[config.mk]
export PLATFORM = asap7
export DESIGN_NAME = uart_rx_frame_ctrl
export DESIGN_NICKNAME = d
export VERILOG_FILES = /design/src/rtl/uart_rx_frame_ctrl.sv
export SDC_FILE = /design/constraint.sdc
export NUM_CORES = 1
export LEC_CHECK = 0
export BUFFER_PORTS_ARGS = -buffer_cell BUFx2_ASAP7_75t_R
export CORE_MARGIN = 3
export CORE_UTILIZATION = 63
export CORNER = TC
export CTS_BUF_LIST = BUFx16f_ASAP7_75t_R
export DETAILED_ROUTE_END_ITERATION = 10
export HOLD_SLACK_MARGIN = 5.0
export PLACE_DENSITY = 0.95
export SLEW_MARGIN = 20
export SYNTH_ARGS = -nofsm -noshare
export SYNTH_HDL_FRONTEND = slang
export SYNTH_SLANG_ARGS = --single-unit
[constraint.sdc]
# times in ps, capacitances in fF
create_clock -name clk -period 789 [get_ports clk]
set_clock_uncertainty 10 [all_clocks]
set_input_delay 157.8 -clock clk [delete_from_list [all_inputs] [get_ports clk]]
set_output_delay 157.8 -clock clk [all_outputs]
set_load 3 [all_outputs]
[src/rtl/uart_rx_frame_ctrl.sv]
// uart_rx_frame_ctrl: pops the UART RX FIFO, parses SYNC/LEN/payload/CHK frames, streams payload and reports status
module uart_rx_frame_ctrl #(
  parameter int W = 8,
  parameter logic [W-1:0] SYNC = 'hA5,
  parameter int MAX_LEN = 16,
  parameter int TIMEOUT = 50000
) (
  input  logic         clk,
  input  logic         reset,
  input  logic         en,
  input  logic         rx_empty,
  input  logic [W-1:0] r_data,
  output logic         rd_uart,
  output logic [W-1:0] m_data,
  output logic         m_valid,
  output logic         m_last,
  input  logic         m_ready,
  output logic         frame_ok,
  output logic         frame_err,
  output logic [1:0]   err_code,
  output logic [7:0]   frame_cnt,
  output logic [7:0]   err_cnt
);
  localparam int TW = $clog2(TIMEOUT) < 1 ? 1 : $clog2(TIMEOUT);
  typedef enum logic [1:0] {HUNT, LEN, PAYLOAD, CHK} state_t;
  state_t state;
  logic [W-1:0] rem, chk;
  logic [TW-1:0] timer;
  logic bad_len, timeout;
  function automatic logic [7:0] sat(input logic [7:0] c);
    return c == 8'hFF ? c : c + 8'd1;
  endfunction
  always_comb begin
    m_valid = state == PAYLOAD && !rx_empty;
    m_data  = r_data;
    m_last  = state == PAYLOAD && rem == W'(1);
    rd_uart = !reset && !rx_empty && (state == HUNT ? en : state == PAYLOAD ? m_ready : 1'b1);
    bad_len = r_data == '0 || r_data > W'(MAX_LEN);
    timeout = state != HUNT && rx_empty && timer == TW'(TIMEOUT - 1);
  end
  always_ff @(posedge clk or posedge reset)
    if (reset) begin
      state     <= HUNT;
      frame_ok  <= 1'b0;
      frame_err <= 1'b0;
      err_code  <= '0;
      frame_cnt <= '0;
      err_cnt   <= '0;
      rem       <= '0;
      chk       <= '0;
      timer     <= '0;
    end else begin
      frame_ok  <= 1'b0;
      frame_err <= 1'b0;
      // every state change coincides with a pop or a timeout, so this also clears on state change
      timer <= (state == HUNT || rd_uart || timeout) ? '0 : rx_empty ? timer + 1'b1 : timer;
      if (timeout) begin
        state     <= HUNT;
        err_code  <= 2'd3;
        frame_err <= 1'b1;
        err_cnt   <= sat(err_cnt);
      end else if (rd_uart)
        case (state)
          HUNT: if (r_data == SYNC) state <= LEN;
          LEN:
            if (bad_len) begin
              state     <= HUNT;
              err_code  <= 2'd1;
              frame_err <= 1'b1;
              err_cnt   <= sat(err_cnt);
            end else begin
              rem   <= r_data;
              chk   <= r_data;
              state <= PAYLOAD;
            end
          PAYLOAD: begin
            chk <= chk ^ r_data;
            rem <= rem - 1'b1;
            if (rem == W'(1)) state <= CHK;
          end
          CHK: begin
            state <= HUNT;
            if (r_data == chk) begin
              frame_ok  <= 1'b1;
              frame_cnt <= sat(frame_cnt);
            end else begin
              err_code  <= 2'd2;
              frame_err <= 1'b1;
              err_cnt   <= sat(err_cnt);
            end
          end
          default: state <= HUNT;
        endcase
    end
endmodule

; Word-level counts from Yosys, hierarchy flattened
; Cells that the tools add are included.
[classes]
add_sub_neg = 4
n_div = 0
n_shift = 0
bitwise_logic = 3
n_mul = 0
eq_ne = 14
n_reduce_logical = 22
muxes = 33
n_lt_le_gt_ge = 1
[ops]
columns = operator, n
row1 = two-way mux 8 bit, 6
row2 = case mux 8 bit (2 select lines), 3
row3 = two-way mux 16 bit, 2
row4 = "equality test 8 bit, second input constant", 3
row5 = two-way mux 2 bit, 9
row6 = "adder 16 x 1 -> 16 bit, second input constant", 1
row7 = "adder 8 x 1 -> 8 bit, second input constant", 2
row8 = "equality test 16 bit, second input constant", 1
row9 = two-way mux 1 bit, 10
row10 = "equality test 8 x 1 -> 1 bit, second input constant", 1
row11 = equality test 8 bit, 1
row12 = "> comparator 8 x 5 -> 1 bit, second input constant", 1
row13 = zero test 8 bit, 1
row14 = case mux 2 bit (4 select lines), 1
row15 = AND reduction 4 bit, 2
row16 = nonzero test 2 bit, 4
row17 = "subtractor 8 x 1 -> 8 bit, second input constant", 1
row18 = XOR 8 bit, 1
row19 = logical AND 1 bit, 6
row20 = "!= test 3 x 2 -> 1 bit, second input constant", 2
row21 = "!= test 3 bit, second input constant", 2
row22 = AND reduction 5 bit, 1
row23 = "equality test 2 bit, second input constant", 2
row24 = case mux 2 bit (2 select lines), 1
row25 = 9 further kinds, 13
[totals]
romBits = 0
reg_bits = 54
in_bits = 13
elab_cells = 86
mem_bits_rw = 0
mem_count = 0
latchBits = 0

; Logic depth before layout (Yosys ltp)
; Gate-level depths: netlist of the first run.
[logic_depth]
depth_word = 7
depth_mapped = 8
depth_no_buf = 7

; Least setup slack after synthesis of the first run
; No wires, ideal clock.
[synth_path]
path_kind = in2reg
from = input rx_empty
to = register timer[15]
required_time_ps = 758.8
arrival_time_ps = 402.9
path_buffers = 2
setup_ps = 20.2
cell_stages = 8
slack_ps = 356.0
cell_sequence = INVx3 OR5x1 BUFx6f OR5x1 BUFx6f OR4x1 OAI21x1 AND3x2
[synth_via]
elab_chain_cells = 6
elab_cells_between_ends = 9
cone_classes = mux (1) / reduce/logical (8)
[synth_rtl]
columns = item, line
row1 = from (decl), 11  ; input logic rx_empty,
row2 = zero test 1 bit, 37  ; rd_uart = !reset && !rx_empty && (state == HUNT ? en : state == PAYLOAD ? m_ready : 1'b1);
row3 = logical AND 1 bit (2 in a row), 37
row4 = logical OR 1 bit (2 in a row), 56  ; timer <= (state == HUNT || rd_uart || timeout) ? '0 : rx_empty ? timer + 1'b1 : timer;
row5 = two-way mux 16 bit or nonzero test 2 bit (tied branches), n/a
row6 = to (signal assigned), 56
row7 = to (decl), 28  ; logic [TW-1:0] timer;
; Several ways; a longest one is shown, not always the timed one.
; A chain may end at the register's enable or synchronous reset.

; Worst setup path after layout of the first run
[layout_path]
from = input en
to = output rd_uart
[layout_via]
elab_chain_cells = 2
[layout_rtl]
columns = item, line
row1 = from (decl), 10  ; input logic en,
row2 = two-way mux 1 bit, 37
row3 = logical AND 1 bit, 37
row4 = to (decl), 13  ; output logic rd_uart,
; Every way passes these cells.

==> results.sh, run 1 <==
export IMPL_status="finished, final reports clean"
export IMPL_post_synth_top_area_cell="DFFASRHQNx1"
export IMPL_ys_types=35
export IMPL_ys_ff_latch=54
export IMPL_hold_viol=0
export IMPL_setup_slack_ps=301
export IMPL_gr_usage_all_layers_pct=5.35
export IMPL_reg2reg_slack_ps=414
export IMPL_firstDrtPassIters=4
export IMPL_power_frac_clock_pct=35.6
export IMPL_cts_tree="done"
export IMPL_numCtsBuffers=5
export IMPL_start_util_pct=65.4
export IMPL_period_minus_slack_ps=488
export IMPL_hold_class="flip-flop to flip-flop"
export IMPL_dieArea_um2=214
export IMPL_rows=31
export IMPL_r2r_cells=7
export IMPL_cp_slowest_cell="OA211x2"
export IMPL_cts_reportedPaths_clkPinSlew_ps=13
export IMPL_syn_area_um2=47.0
export IMPL_crit_fanout=5
export IMPL_min_path_cells=1
export IMPL_core_area_um2=71.9
export IMPL_critical_path_top_delay_family="buffers and inverters"
export IMPL_route_layer_m2_wl_um=322
export IMPL_dp_slack_ps=304
export IMPL_cts_root_buf="BUFx16f"
export IMPL_crit_reg2reg_launch="state[1]$_DFFE_PP0P_"
export IMPL_arrival_ps=320
export IMPL_io_buffers=43
export IMPL_worstPathCellList="BUFx2, NAND2x1, OA211x2, OR2x2, INVx1, BUFx2"
export IMPL_hpwl_um=719
export IMPL_path_buf_inv=3
export IMPL_grt_pass1_vias=3041
export IMPL_worst_pin_slew_ps=124
export IMPL_wl_m4_um=93
export IMPL_nNetsFinal=433
export IMPL_finalSetupViolations=0
export IMPL_timing_final_crit_share_pct=61.8
export IMPL_die_w_um=14.6
export IMPL_postRouteAntennaNets=0
export IMPL_cts_setup_buffers=0
export IMPL_wl_um=980
export IMPL_grt_max_degree=55
export IMPL_pwr_share_comb_pct=26.2
export IMPL_leakagePower_nw=44.0
export IMPL_postCtsResizedCells=0
export IMPL_min_delay_start="err_cnt[7]$_DFFE_PP0P_"
export IMPL_overflow=0
export IMPL_drtIter0Drc=80
export IMPL_antenna_cells=0
export IMPL_reg2reg_to="chk[4]$_DFFE_PP0P_"
export IMPL_holdPathEnd="err_cnt[7]$_DFFE_PP0P_"
export IMPL_drv_slew=0
export IMPL_clk_latency_ps=42
export IMPL_wl_per_cell_um=2.03
export IMPL_viasPerCell=6.97
export IMPL_rsz0062_at_grt="no"
export IMPL_wl_m3_um=515
export IMPL_seq_area_frac_synth_pct=43.6
export IMPL_cts_sinks=54
export IMPL_crit_required_ps=621
export IMPL_pin_count=44
export IMPL_power_switching_mw=0.0733
export IMPL_synth_top_cell_area_share_pct=43.6
export IMPL_grt_pass1_wl_um=1510
export IMPL_swShare_pct=33.9
export IMPL_power_density_nw_per_um2=3910
export IMPL_gp_congestion=0.539
export IMPL_vias=3365
export IMPL_clock_fmax_mhz=2050
export IMPL_dieHeight_um=14.6
export IMPL_seqPwrFrac_pct=38.2
export IMPL_fillers=298
export IMPL_intPower_mw=0.143
export IMPL_fin_setup_tns_ps=0
export IMPL_syn_instance_count=333
export IMPL_htreeDepth=2
export IMPL_drc=0
export IMPL_cts_buffer_depth=2
export IMPL_yosys_top_cells_area="DFFASRHQNx1 (44%), OAI21x1 (5.0%), INVx1 (4.4%), XNOR2x2 (4.1%), XOR2x2 (3.4%)"
export IMPL_vdd_drop_max_uv=1900
export IMPL_cap_violations=0
export IMPL_max_stage_delay_ps=40
export IMPL_avgSynthCellArea_um2=0.141
export IMPL_crit_type="primary input to output pin"
export IMPL_critPathMostFrequentCell="BUFx2"
export IMPL_holdBufCountCts=0
export IMPL_drive_gt1_share_pct=29.5
export IMPL_post_place_cells=471
export IMPL_area_growth_pct=17.9
export IMPL_crit_path_start_kind="primary input"
export IMPL_critical_path_endpoint_type="output pin"
export IMPL_slew_headroom_pct=61.4
export IMPL_synth_warning_count=1
export IMPL_final_cells=483
[through the flow]
step	instance area [um^2]	total power, mW	hold slack (ps)	utilization (%)
6_report	55.4	0.216	50.8	77.1
3_5_place_dp	52.8	0.137	50.4	73.4
5_1_grt	55.4	0.222	52.6	77.1
4_1_cts	54.6	0.213	50.1	76.0
3_3_place_gp	52.5	0.135	49.6	73.0
2_1_floorplan	49.3	0.130	46.7	-
[worst max-delay path by stage]
stage / depth (start not counted) / start / slack [ps] / end
3_5_place_dp: 7 / rx_empty / 304 / timer[15]$_DFFE_PP0P_
4_1_cts: 6 / en / 304 / rd_uart
2_1_floorplan: 8 / rx_empty / 356 / timer[15]$_DFFE_PP0P_
6_report: 6 / en / 301 / rd_uart
3_3_place_gp: 4 / state[0]$_DFFE_PP0P_ / 288 / chk[6]$_DFFE_PP0P_
5_1_grt: 4 / state[0]$_DFFE_PP0P_ / 296 / rd_uart
[metal layers]
| layer | global-route usage [%] | vias up | part of all wire [%] |
|---|---|---|---|
| M2 | 11.2 | 1830 | 33 |
| M3 | 11.4 | 245 | 53 |
| M1 | - | 1241 | - |
| M7 | 0 | - | 0 |
| M6 | 0 | 0 | 0 |
| M4 | 1.36 | 47 | 9.5 |
| M5 | 1.89 | 2 | 5.0 |
[synth_stat cells]
| cell | n |
|---|---|
| OR2x4 | 2 |
| AND3x1 | 17 |
| AO22x1 | 10 |
| DFFASRHQNx1 | 54 |
| AOI221x1 | 1 |
| TIEHIx1 | 1 |
| AND3x2 | 1 |
| OR2x2 | 6 |
| OR3x1 | 15 |
| INVx3 | 1 |
| OR4x2 | 2 |
| BUFx6f | 2 |
| OA21x2 | 9 |
| NAND2x1 | 16 |
| AO21x1 | 17 |
| BUFx3 | 1 |
| AND5x1 | 1 |
| AO32x1 | 1 |
| AND4x1 | 10 |
| OAI22x1 | 2 |
| AOI22x1 | 3 |
| OAI21x1 | 20 |
| NAND3x1 | 1 |
| XOR2x2 | 10 |
| XNOR2x1 | 1 |
| AND2x2 | 16 |
| NOR2x1 | 10 |
| OA211x2 | 6 |
| AO211x2 | 1 |
| OR4x1 | 9 |
| AOI21x1 | 3 |
| XNOR2x2 | 12 |
| OR5x1 | 6 |
| INVx1 | 47 |
| BUFx2 | 19 |
[cell type report]
class                   count  area (um^2)  share of cell area, %
inverters                  48         2.14                   3.87
repair buffers             49         4.18                   7.55
flip-flops and latches     54         20.5                   37.0
tie cells                  54         2.36                   4.26
clock buffers               5         1.60                   2.90
well taps                  62         1.81                   3.26
multi-input cells         208         22.6                   40.7
clock inverters             3        0.248                  0.447
[cells in the final DEF (no fill, tap or decap), types with 2 or more instances in the layout]
master,count
OR2x4,2
AO21x1,17
AO22x1,10
BUFx2,43
OA211x2,6
OR4x1,9
NOR2x1,10
XNOR2x2,12
OR4x2,2
OAI22x1,2
BUFx16f,5
AOI22x1,3
AND4x1,10
OR2x2,6
BUFx6f,4
AOI21x1,3
INVx1,46
OR5x1,6
OR3x1,15
OAI21x1,20
AND3x1,17
XOR2x2,10
OA21x2,9
NAND2x1,16
TIEHIx1,54
DFFASRHQNx1,54
AND2x2,16
INVx2,2
[state kept, by name, summed over array words and instances, names as in the netlist]
signal / count
frame_ok: 1
err_cnt: 8
chk: 8
state: 2
frame_cnt: 8
err_code: 2
timer: 16
rem: 8
frame_err: 1
[power by group through the flow]
stage                     combinational [mW]  clock (mW)  sequential (mW)
after floorplan                       0.0502           0           0.0796
after global placement                0.0523           0           0.0831
after detailed placement              0.0535           0           0.0835
after CTS                             0.0541      0.0769           0.0825
after global routing                  0.0594      0.0794           0.0833
final                                 0.0566      0.0770           0.0827
[kinds of logic after synthesis]
group | Yosys count | synth area share [%]
compound gates | 73 | 17.8
xor+xnor | 23 | 7.88
buf+inv | 70 | 8.29
flops | 54 | 43.6
other cells | 1 | 0.0931
simple gates | 112 | 22.3
No activity file was read; power rests on OpenSTA's default activity.
==> run 2: changes to the inputs <==
--- a/config.mk
+++ b/config.mk
@@ -7,12 +7,12 @@
 export LEC_CHECK = 0
 export BUFFER_PORTS_ARGS = -buffer_cell BUFx2_ASAP7_75t_R
 export CORE_MARGIN = 3
-export CORE_UTILIZATION = 63
+export CORE_UTILIZATION = 59
 export CORNER = TC
 export CTS_BUF_LIST = BUFx16f_ASAP7_75t_R
 export DETAILED_ROUTE_END_ITERATION = 10
 export HOLD_SLACK_MARGIN = 5.0
-export PLACE_DENSITY = 0.95
+export PLACE_DENSITY = 0.91
 export SLEW_MARGIN = 20
 export SYNTH_ARGS = -nofsm -noshare
 export SYNTH_HDL_FRONTEND = slang
==> constraint.sdc (replaced) <==
# times in ps, capacitances in fF
create_clock -name clk -period 480 [get_ports clk]
set_clock_uncertainty 10 [all_clocks]
set_input_delay 96 -clock clk [delete_from_list [all_inputs] [get_ports clk]]
set_output_delay 96 -clock clk [all_outputs]
set_load 3 [all_outputs]
==> run 2 against run 1 <==
Effect of this change:
- hold slack got worse by 2.5 ps
- via count shrank 1.1%
- sequential cell count unchanged
==> results.sh, run 2 (same netlist as run 1, synthesis figures left out) <==
export IMPL_status="finished, final reports clean"
export IMPL_cp_slowest_cell="DFFASRHQNx1"
export IMPL_fillers=376
export IMPL_htreeDepth=2
export IMPL_wl_um=913
export IMPL_drv_slew=0
export IMPL_io_buffers=43
export IMPL_grt_max_degree=55
export IMPL_crit_path_start_kind="flip-flop"
export IMPL_crit_required_ps=374
export IMPL_largest_reg_flops=16
export IMPL_leakagePower_nw=43.2
export IMPL_antenna_cells=0
export IMPL_postRouteAntennaNets=0
export IMPL_wl_per_cell_um=1.89
export IMPL_cts_reportedPaths_clkPinSlew_ps=14
export IMPL_critical_path_top_delay_family="flip-flops"
export IMPL_swShare_pct=33.9
export IMPL_drc=0
export IMPL_vias=3328
export IMPL_numCtsBuffers=5
export IMPL_dieArea_um2=223
export IMPL_postCtsResizedCells=0
export IMPL_max_stage_delay_ps=92
export IMPL_period_minus_slack_ps=387
export IMPL_post_place_cells=474
export IMPL_critical_path_endpoint_type="output pin"
export IMPL_seqPwrFrac_pct=37.8
export IMPL_crit_fanout=10
export IMPL_cts_root_buf="BUFx16f"
export IMPL_nNetsFinal=432
export IMPL_hold_viol=0
export IMPL_pin_count=44
export IMPL_cts_buffer_depth=2
export IMPL_power_density_nw_per_um2=6400
export IMPL_rsz0062_at_grt="no"
export IMPL_finalSetupViolations=0
export IMPL_crit_type="flip-flop to output pin"
export IMPL_start_util_pct=61.4
export IMPL_firstDrtPassIters=4
export IMPL_area_growth_pct=18.0
export IMPL_timing_final_crit_share_pct=80.6
export IMPL_path_buf_inv=2
export IMPL_worst_pin_slew_ps=108
export IMPL_cts_tree="done"
export IMPL_die_w_um=14.9
export IMPL_overflow=0
export IMPL_hpwl_um=673
export IMPL_dieHeight_um=14.9
export IMPL_total_power_mw=0.355
export IMPL_vdd_drop_max_uv=2800
export IMPL_fin_setup_tns_ps=0
export IMPL_gr_usage_all_layers_pct=4.87
export IMPL_intPower_mw=0.235
export IMPL_clock_fmax_mhz=2590
export IMPL_holdBufCountCts=0
export IMPL_core_area_um2=76.5
export IMPL_worstPathCellList="NAND2x1, OA211x2, OR2x2, INVx1, BUFx2"
export IMPL_pwr_share_comb_pct=25.8
export IMPL_top_register="timer"
export IMPL_slew_headroom_pct=66.4
export IMPL_hold_class="flip-flop to flip-flop"
export IMPL_layout_common_cells="DFFASRHQNx1 (54), TIEHIx1 (54), INVx1 (46)"
export IMPL_cap_violations=0
export IMPL_cts_setup_buffers=0
export IMPL_cts_sinks=54
export IMPL_gp_congestion=0.542
export IMPL_grt_pass1_wl_um=1470
export IMPL_power_switching_mw=0.120
export IMPL_rows=32
export IMPL_drtIter0Drc=62
export IMPL_power_frac_clock_pct=36.4
export IMPL_arrival_ps=281
export IMPL_drive_gt1_share_pct=29.3
export IMPL_viasPerCell=6.88
export IMPL_grt_pass1_vias=3052
export IMPL_clk_latency_ps=42
export IMPL_final_cells=484
run 2: metrics by stage:
step           cell area, um^2  worst slack, ps  hold WS (ps)  util (%)
2_1_floorplan             49.3              109          46.7         -
3_3_place_gp              52.8             64.2          49.3      69.0
3_5_place_dp              52.8             57.4          49.0      69.0
4_1_cts                   54.9             95.8          48.7      71.8
5_1_grt                   55.4             86.4          51.1      72.4
6_report                  55.4             93.3          48.3      72.4
run 2: path summary, 6_finish.rpt:
| kind | start | end | slack, ps | cells past startpoint |
|---|---|---|---|---|
| min in group asynchronous | reset | timer[1]$_DFFE_PP0P_ | 58 | 2 |
| min reg2reg | err_cnt[7]$_DFFE_PP0P_ | err_cnt[7]$_DFFE_PP0P_ | 48 | 1 |
| min | err_cnt[7]$_DFFE_PP0P_ | err_cnt[7]$_DFFE_PP0P_ | 48 | 1 |
| max in group asynchronous | reset | frame_cnt[7]$_DFFE_PP0P_ | 304 | 4 |
| max | state[1]$_DFFE_PP0P_ | rd_uart | 93 | 5 |
| max reg2reg | state[1]$_DFFE_PP0P_ | chk[2]$_DFFE_PP0P_ | 100 | 7 |
run 2: cell type report:
| type | instances | area, um^2 | area share [%] |
|---|---|---|---|
| Clock inverter | 3 | 0.496 | 0.894 |
| Timing Repair Buffer | 48 | 3.92 | 7.08 |
| Clock buffer | 5 | 1.60 | 2.89 |
| Multi-Input combinational cell | 208 | 22.6 | 40.7 |
| Inverter | 48 | 2.14 | 3.87 |
| Tie cell | 54 | 2.36 | 4.26 |
| Tap cell | 64 | 1.87 | 3.37 |
| Sequential cell | 54 | 20.5 | 36.9 |
run 2: routing by layer:
layer	wire length (um)	GRT usage [%]	vias up
M6	0	0	0
M2	314	10.2	1841
M7	0	0	-
M3	467	9.99	219
M1	-	-	1239
M4	103	2.14	29
M5	28	1.24	0
run 2: power by group through the flow:
stage	combinational (mW)	clock, mW	sequential [mW]
floorplan	0.0825	0	0.131
global placement	0.0884	0	0.135
detailed placement	0.0898	0	0.136
CTS	0.0901	0.130	0.134
global route	0.0968	0.134	0.135
finish	0.0916	0.129	0.134
run 2: worst reg2reg max path, stage delays in order (launching register included):
cell	delay (ps)
DFFASRHQNx1	92
INVx1	44
OR4x1	48
OR3x1	36
AOI21x1	14
BUFx3	44
AO21x1	51
AO22x1	23
